**config.mk**
```make
export PLATFORM = asap7
export DESIGN_NAME = instruction_fetch_unit
export DESIGN_NICKNAME = d
export VERILOG_FILES = /design/src/rtl/cpu_pkg.sv /design/src/rtl/instruction_fetch_unit.sv
export SDC_FILE = /design/constraint.sdc
export NUM_CORES = 1
export LEC_CHECK = 0
export ABC_CLOCK_PERIOD_IN_PS = 584
export BUFFER_PORTS_ARGS = -buffer_cell BUFx2_ASAP7_75t_R
export CORE_UTILIZATION = 45
export CORNER = TC
export DETAILED_ROUTE_END_ITERATION = 8
export PLACE_DENSITY = 0.71
export SYNTH_ARGS = -nofsm -noshare
export SYNTH_HDL_FRONTEND = slang
export SYNTH_SLANG_ARGS = --single-unit
```
**constraint.sdc**
```tcl
# times in ps, capacitances in fF
create_clock -name Clk -period 584 [get_ports Clk]
set_clock_uncertainty 5 [all_clocks]
set_input_delay 58.4 -clock Clk [delete_from_list [all_inputs] [get_ports Clk]]
set_output_delay 58.4 -clock Clk [all_outputs]
set_load 0.5 [all_outputs]
```
**src/rtl/cpu_pkg.sv**
```systemverilog
// Shared definitions for the CPU pipeline: fetch FSM states and fetch constants.
package cpu_pkg;

   localparam logic [31:0] NOP_INSTR        = 32'h0000_0000;
   localparam logic [31:0] RESET_PC_DEFAULT = 32'h0000_0000;
   localparam logic [31:0] WORD_BYTES       = 32'd4;

   typedef enum logic {
      REQ  = 1'b0,
      FULL = 1'b1
   } fetch_state_t;

endpackage

```
**src/rtl/instruction_fetch_unit.sv**
```systemverilog
// Fetch stage: owns the PC, fetches words over a req/ready handshake and presents
// one instruction at a time to IF/ID, with stall, redirect/flush and an IF/ID mirror.
module instruction_fetch_unit
   import cpu_pkg::*;
#(
   parameter logic [31:0] RESET_PC = RESET_PC_DEFAULT
) (
   input  logic        Clk,
   input  logic        Reset,
   input  logic        IFIDWrite,
   input  logic        PCSrc,
   input  logic [31:0] BranchTarget,
   output logic        ImemReq,
   output logic [31:0] ImemAddr,
   input  logic        ImemReady,
   input  logic [31:0] ImemRdata,
   output logic [31:0] PCAddResult,
   output logic [31:0] Instruction,
   output logic        FetchValid,
   output logic [31:0] pcback,
   output logic [31:0] instructionback
);

   fetch_state_t state_reg, state_next;
   logic [31:0]  pc_reg, pc_next;
   logic [31:0]  buf_pc4_reg, buf_pc4_next;
   logic [31:0]  buf_inst_reg, buf_inst_next;
   logic [31:0]  pcback_reg, pcback_next;
   logic [31:0]  instback_reg, instback_next;
   logic [31:0]  pc_plus4;

   // The buffer may hold a stale word after FULL->REQ, so presentation is gated by state.
   assign FetchValid      = (state_reg == FULL);
   assign PCAddResult     = FetchValid ? buf_pc4_reg  : 32'h0;
   assign Instruction     = FetchValid ? buf_inst_reg : NOP_INSTR;
   assign ImemAddr        = Reset ? pc_reg : 32'h0;
   assign pcback          = pcback_reg;
   assign instructionback = instback_reg;
   assign pc_plus4        = pc_reg + WORD_BYTES;

   always_comb begin
      state_next    = state_reg;
      pc_next       = pc_reg;
      buf_pc4_next  = buf_pc4_reg;
      buf_inst_next = buf_inst_reg;
      pcback_next   = pcback_reg;
      instback_next = instback_reg;
      ImemReq       = 1'b0;

      if (Reset) begin
         if (state_reg == REQ) begin
            ImemReq = 1'b1;
         end else begin
            ImemReq = IFIDWrite & ~PCSrc;
         end
      end

      if (PCSrc) begin
         // Redirect flushes everything and drops any response arriving this cycle.
         pc_next       = {BranchTarget[31:2], 2'b00};
         buf_pc4_next  = 32'h0;
         buf_inst_next = NOP_INSTR;
         state_next    = REQ;
         pcback_next   = 32'h0;
         instback_next = NOP_INSTR;
      end else begin
         if (IFIDWrite) begin
            pcback_next   = PCAddResult;
            instback_next = Instruction;
         end
         if (ImemReq && ImemReady) begin
            buf_inst_next = ImemRdata;
            buf_pc4_next  = pc_plus4;
            pc_next       = pc_plus4;
            state_next    = FULL;
         end else if (state_reg == FULL && IFIDWrite) begin
            state_next = REQ;
         end
      end
   end

   always_ff @(posedge Clk) begin
      if (!Reset) begin
         state_reg    <= REQ;
         pc_reg       <= RESET_PC;
         buf_pc4_reg  <= 32'h0;
         buf_inst_reg <= NOP_INSTR;
         pcback_reg   <= 32'h0;
         instback_reg <= NOP_INSTR;
      end else begin
         state_reg    <= state_next;
         pc_reg       <= pc_next;
         buf_pc4_reg  <= buf_pc4_next;
         buf_inst_reg <= buf_inst_next;
         pcback_reg   <= pcback_next;
         instback_reg <= instback_next;
      end
   end

endmodule

```
### After elaboration in Yosys (flattened, before gate mapping)

Index checks and enable logic that the tools add are counted.

* memories: 0
* ROM bits: 0
* word-level logic and storage cells: 25
* bits in latches: 0
* bits in writable memories: 0
* bits in registers: 161

* eq/ne operators: 0
* shift operators: 0
* multipliers: 0
* add/sub/neg operators: 1
* bitwise operators: 3
* mux-type cells: 9
* $lt $le $gt $ge: 0
* divide/modulo/power cells: 0
* reduce and logical (&&, ||, !) cells: 5

Operator list (number)
* 32-bit 2-to-1 mux: 5
* 32-bit by 3-bit adder with 32-bit output, second input constant: 1
* 1-bit 2-to-1 mux: 4
* 2-bit nonzero test: 2
* 1-bit logical AND: 2
* 1-bit inverter: 2
* 2-bit OR reduction: 1
* 1-bit AND: 1

### Longest topological paths before layout

Gate-level depths: netlist of run 1.

* depth in word-level cells: 7
* depth in mapped cells: 7
* depth with buffers taken out: 5

### Worst setup path before layout of run 1

No wires, ideal clock.

* path kind: reg2reg
* from: register pc_reg[7]
* to: register pc_reg[29]
* library setup time: 6.8 ps
* buffers on the path: 1
* path slack: 281.2 ps
* cell stages (with the launch flop): 7
* data required time: 572.2 ps
* arrival: 291.0 ps
* cells stage by stage: DFFHQNx1 OR5x1 OR2x2 BUFx3 OR3x1 AND2x2 AO222x2

* cells in the longest elaborated chain, start to end: 3

Ends and longest elaborated chain
* start, declared: line instruction_fetch_unit.sv:25 `logic [31:0] pc_reg, pc_next;`
* start signal, assigned: line instruction_fetch_unit.sv:92 `pc_reg <= pc_next;`
* 32-bit by 3-bit adder with 32-bit output: line instruction_fetch_unit.sv:39 `assign pc_plus4 = pc_reg + WORD_BYTES;`
* 32-bit 2-to-1 mux: line instruction_fetch_unit.sv:71 `if (ImemReq && ImemReady) begin`
* 32-bit 2-to-1 mux: line instruction_fetch_unit.sv:58 `if (PCSrc) begin`

Every way passes these cells. The select of a mux whose other input is x is not followed.
A chain may end at the register's enable or synchronous reset.

### Final worst setup path of run 1

* from: register state_reg (netlist: FetchValid)
* to: output PCAddResult[30]

* cells in the longest elaborated chain, start to end: 1

Ends and longest elaborated chain
* start, declared: line instruction_fetch_unit.sv:24 `fetch_state_t state_reg, state_next;`
* start signal, assigned: line instruction_fetch_unit.sv:91 `state_reg <= state_next;`
* 32-bit 2-to-1 mux: line instruction_fetch_unit.sv:34 `assign PCAddResult = FetchValid ? buf_pc4_reg : 32'h0;`
* end, declared: line instruction_fetch_unit.sv:17 `output logic [31:0] PCAddResult,`

Every way passes these cells.

==> results.json, run 1 <==
{
  "run_status": "finished with violations",
  "violations": "max-slew violations",
  "viasPerCell": 7.08,
  "synth_xor_area_frac": 0.0155,
  "synthesis.area_um2": 106,
  "reg2reg_from": "pc_reg[2]$_SDFFE_PN0P_",
  "yosysTopAreaCell": "DFFHQNx1",
  "synth.distinct_cells": 31,
  "min_period_ps": 451,
  "grt_use_total": 0.0973,
  "wl_m2_um": 989,
  "fin_crit_sh": 0.772,
  "dieArea_um2": 300,
  "seq_area_frac_synth": 0.428,
  "wl_per_cell_um": 2.10,
  "synth_comb_area_leader": "compound AO/OA/AOI/OAI gates",
  "r2r_cells": 5,
  "utilization": 0.566,
  "tritoncts": "built",
  "gr-total-overflow": 0,
  "cp_max_fo": 117,
  "gp_congestion": 0.559,
  "end_kind": "primary output",
  "die_w_um": 17.3,
  "cp.arrival_ps": 387,
  "crit_required_ps": 521,
  "avgSynthCellArea_um2": 0.130,
  "ys_seq_elements": 155,
  "rsz0062_at_grt": "false",
  "worst_pin_slew_ps": 363,
  "maxClockFrequency_ghz": 2.22,
  "antenna_cells": 0,
  "vias": 8267,
  "post-cts-setup-buffers": 0,
  "powerDensity_nw_per_um2": 5690,
  "grt_max_degree": 118,
  "drive_gt1_frac": 0.454,
  "r2r_setup_slack_ps": 222,
  "crit_start": "FetchValid$_SDFFE_PP0P_",
  "path_clk_slew_ps": 18,
  "cts_buffers": 17,
  "synth_flop_cell": "DFFHQNx1",
  "place_hpwl_mm": 1.68,
  "start_util": 0.457,
  "synth_common_cells": "DFFHQNx1 (155), INVx1 (114), OA211x2 (101), OAI21x1 (77), NOR2x1 (75)",
  "hold_viol": 0,
  "clock_sinks": 155,
  "rows": 56,
  "grt_pass1_wl_mm": 3.80,
  "crit_end": "PCAddResult[30]",
  "peakVddDrop_v": 0.00215,
  "die_h_um": 17.3,
  "synthTopCellsByArea": "DFFHQNx1 (43%), OA211x2 (11%), OAI21x1 (8.5%)",
  "ios": 231,
  "syn_inst": 809,
  "clkLatencyLatePin_ps": 85,
  "finalSetupViolations": 0,
  "finalMaxSlewViolations": 40,
  "hold_path_depth": 3,
  "worstHoldPathType": "in2reg",
  "wl_mm": 2.45,
  "drt_first_iter_violations": 209,
  "synth_async_sr_flop_share": 0,
  "core-area_um2": 231,
  "synthSimpleGateAreaFrac": 0.182,
  "cap_violations": 0,
  "nNetsFinal": 1112,
  "grt_pass1_vias": 7401,
  "place_inst": 1079,
  "wl_m3_mm": 1.12,
  "first_pass_iters": 4,
  "synth_top_cell_area_share": 0.428,
  "io_buffer_count": 222,
  "r2r-end": "pc_reg[18]$_SDFFE_PN0P_",
  "slew_headroom": -0.135,
  "routed-wl-m4_um": 250,
  "hold-worst-slack_ps": 3.73,
  "cts-root-buf": "BUFx4",
  "synth-compound-area-share": 0.273,
  "setup_tns_ps": 0,
  "synth_adder_area_share": 0,
  "startpoint_type": "register",
  "synth-warning-count": 1,
  "drc_errors": 0,
  "drtAntennaViolNets": 0,
  "cts_buffer_depth": 2,
  "areaGrowthSynthToFinish_pct": 23.9,
  "p_leak_nw": 119,
  "cts-htree-levels": 4,
  "crit_type": "reg2out",
  "yosysMostFrequentCell": "DFFHQNx1",
  "final_cells": 1168
}
[routing by layer]
metal  vias to the layer above  track usage  share of wire
M1                        3210            -              -
M2                        4363        0.236           0.40
M3                         555        0.179           0.46
M4                         139       0.0371           0.10
M5                           0       0.0266          0.038
M6                           0            0              0
M7                           -            0              0
[worst min path at each step]
stage	start	end	slack [ps]
final	BranchTarget[8]	pc_reg[8]$_SDFFE_PN0P_	4
after global routing	BranchTarget[8]	pc_reg[8]$_SDFFE_PN0P_	0.4
after CTS	ImemRdata[7]	buf_inst_reg[7]$_SDFFE_PP0P_	0.3
after detailed placement	buf_pc4_reg[21]$_SDFFE_PP0P_	buf_pc4_reg[21]$_SDFFE_PP0P_	55
after global placement	buf_pc4_reg[21]$_SDFFE_PP0P_	buf_pc4_reg[21]$_SDFFE_PP0P_	54
after floorplan	buf_pc4_reg[21]$_SDFFE_PP0P_	buf_pc4_reg[21]$_SDFFE_PP0P_	52
[per-stage QoR]
step | setup WS [ps] | power [W] | cell area (um^2)
after floorplan | 281 | 0.000406 | 106
after global placement | 179 | 0.000424 | 120
after detailed placement | 178 | 0.000425 | 120
after CTS | 170 | 0.000744 | 130
after global routing | 133 | 0.000759 | 131
final | 133 | 0.000744 | 131
[layout by cell type (no fill, tap or decap), types with 16 or more instances in the layout]
cell type,n
AND2x2,31
OAI21x1,77
OR3x1,19
INVx1,114
BUFx2,278
AO221x1,16
NOR2x1,75
NAND2x1,42
AO21x1,17
DFFHQNx1,154
OA211x2,101
BUFx10,19
[worst max-delay path, stage by stage, from the launching register on]
cell and delay (ps):
DFFHQNx3 90, BUFx10 60, NOR2x1 44, BUFx2 30
[timing repair]
item                      in CTS  in global routing
hold buffers                  54                  3
hold endpoints to repair      54                  3
resized for setup              0                  0
[where the power goes]
part           switching, W  internal [W]  total [W]
combinational     0.0000398     0.0000419  0.0000818
clock              0.000139      0.000182   0.000321
sequential        0.0000121      0.000329   0.000341
total              0.000190      0.000553   0.000744
[cells by family after synthesis]
group / after synthesis
buf+inv: 187
xor+xnor: 10
other cells: 1
compound gates: 243
flops: 155
simple gates: 213
[area by class of cell]
cell class | count | area, um^2
fillers | 1205 | 100
multi-input cells | 466 | 49.7
clock inverters | 10 | 1.52
flip-flops and latches | 155 | 45.2
well taps | 112 | 3.27
inverters | 114 | 4.99
repair buffers | 283 | 21.0
tie cells | 6 | 0.262
clock buffers | 22 | 4.77
Power figures use the tool's default switching activity.
==> inputs of run 2 (changes only) <==
- ABC_CLOCK_PERIOD_IN_PS: 584 -> 365
- PLACE_DENSITY: 0.71 -> 0.74
- clock period: 584 -> 365 ps (I/O delays scaled with it)
==> results.json, run 2 (synthesis results as in run 1) <==
{
  "run_status": "finished with violations",
  "violations": "max-slew violations",
  "grt_pass1_wl_mm": 4.05,
  "min_period_ps": 343,
  "place_area_um2": 122,
  "hold_viol": 0,
  "drive_gt1_frac": 0.498,
  "use_m4": 0.0371,
  "rsz0062_at_grt": "false",
  "grt_max_degree": 118,
  "final_common_cell": "BUFx2",
  "fin_crit_sh": 0.940,
  "core-area_um2": 231,
  "end_kind": "register",
  "nNetsFinal": 1206,
  "cp_max_fo": 11,
  "viasPerCell": 7.07,
  "setup_tns_ps": 0,
  "max_stage_delay_ps": 71,
  "cts_buffer_depth": 2,
  "slew_headroom": -0.0773,
  "drc_errors": 0,
  "io_buffer_count": 222,
  "areaGrowthSynthToFinish_pct": 32.6,
  "die_h_um": 17.3,
  "crit_family": "simple AND/OR/NAND/NOR gates",
  "powerDensity_nw_per_um2": 8590,
  "ios": 231,
  "die_w_um": 17.3,
  "cts-htree-levels": 4,
  "crit_required_ps": 437,
  "p_leak_nw": 132,
  "antenna_cells": 0,
  "cts-root-buf": "BUFx4",
  "gp_congestion": 0.565,
  "place_hpwl_mm": 1.75,
  "first_pass_iters": 6,
  "wl_mm": 2.69,
  "cts_buffers": 17,
  "final_cell_mix": "BUFx2 (353), DFFHQNx1 (154), INVx1 (114), OA211x2 (101), OAI21x1 (77)",
  "peakVddDrop_v": 0.00297,
  "worstHoldPathType": "in2reg",
  "cap_violations": 0,
  "slowest_stage": "OR3x1",
  "drtAntennaViolNets": 0,
  "dieArea_um2": 300,
  "vias": 8925,
  "rows": 56,
  "power_w": 0.00120,
  "maxClockFrequency_ghz": 2.91,
  "grt.m3_usage": 0.198,
  "startpoint_type": "register",
  "finalSetupViolations": 0,
  "busiest_layer": "M2",
  "start_util": 0.457,
  "grt_pass1_vias": 8111,
  "grt_use_total": 0.103,
  "grtUsagem2": 0.240,
  "crit_chain": "OR5x1, OR3x1, OR4x1, XNOR2x2, AO222x2",
  "drt_first_iter_violations": 250,
  "wl_per_cell_um": 2.13,
  "path_buf_inv": 0,
  "clock_sinks": 155,
  "path_clk_slew_ps": 18,
  "gr-total-overflow": 0,
  "tritoncts": "built",
  "clkLatencyLatePin_ps": 86,
  "cp.arrival_ps": 416,
  "fin_area_um2": 140,
  "finalMaxSlewViolations": 40,
  "crit_type": "reg2reg",
  "worst_pin_slew_ps": 345,
  "hold-worst-slack_ps": 4.72
}
==> run 2: changes by cell type in the layout (fill, tap and decap cells not counted), sizes merged <==
cell / previous run / this run
BUF: 305 / 396
CKINVDC: 2 / 5
==> run 2: power by group <==
group          switching, W  internal (W)  leakage (nW)
Sequential        0.0000173      0.000526          34.5
Combinational     0.0000722     0.0000835          88.8
Clock              0.000232      0.000270          8.28
==> run 2: layout make-up <==
class                   instances  area [um^2]
clock buffers                  19         4.24
clock inverters                13         2.45
fillers                      1136         91.2
inverters                     114         4.99
multi-input cells             466         49.7
flip-flops and latches        155         45.2
well taps                     112         3.27
tie cells                       6        0.262
repair buffers                377         29.7
==> run 2: timing repair <==
item,4_1_cts,5_1_grt
setup endpoints to repair,0,34
hold buffers,131,1
setup buffers,0,0
hold endpoints to repair,69,1
resized for setup,0,2
==> run 2: layer usage <==
layer / wire, um / share of wire
M7: 0 / 0
M5: 112 / 0.042
M6: 0 / 0
M4: 295 / 0.11
M2: 1010 / 0.38
M3: 1270 / 0.47
==> run 2: final timing paths <==
check | startpoint | endpoint | slack, ps | cells after the start
setup / recovery | pc_reg[7]$_SDFFE_PN0P_ | pc_reg[18]$_SDFFE_PN0P_ | 22 | 5
hold / removal | PCSrc | pc_reg[31]$_SDFFE_PN0P_ | 5 | 3
setup reg to reg | pc_reg[7]$_SDFFE_PN0P_ | pc_reg[18]$_SDFFE_PN0P_ | 22 | 5
hold reg to reg | buf_pc4_reg[21]$_SDFFE_PP0P_ | buf_pc4_reg[21]$_SDFFE_PP0P_ | 54 | 1
==> run 2: worst reg2reg max path, stage delays in order (launching register included) <==
cell	delay [ps]
DFFHQNx1	67
OR5x1	69
OR3x1	72
OR4x1	51
XNOR2x2	28
AO222x2	42
==> run 2: stage by stage <==
step / setup WS, ps / utilization / std cells
floorplan: 62.2 / - / 814
global placement: 35.8 / 0.526 / 1092
detailed placement: 33.2 / 0.526 / 1092
CTS: 8.83 / 0.596 / 1255
global route: 18.6 / 0.605 / 1262
finish: 21.8 / 0.605 / 1262
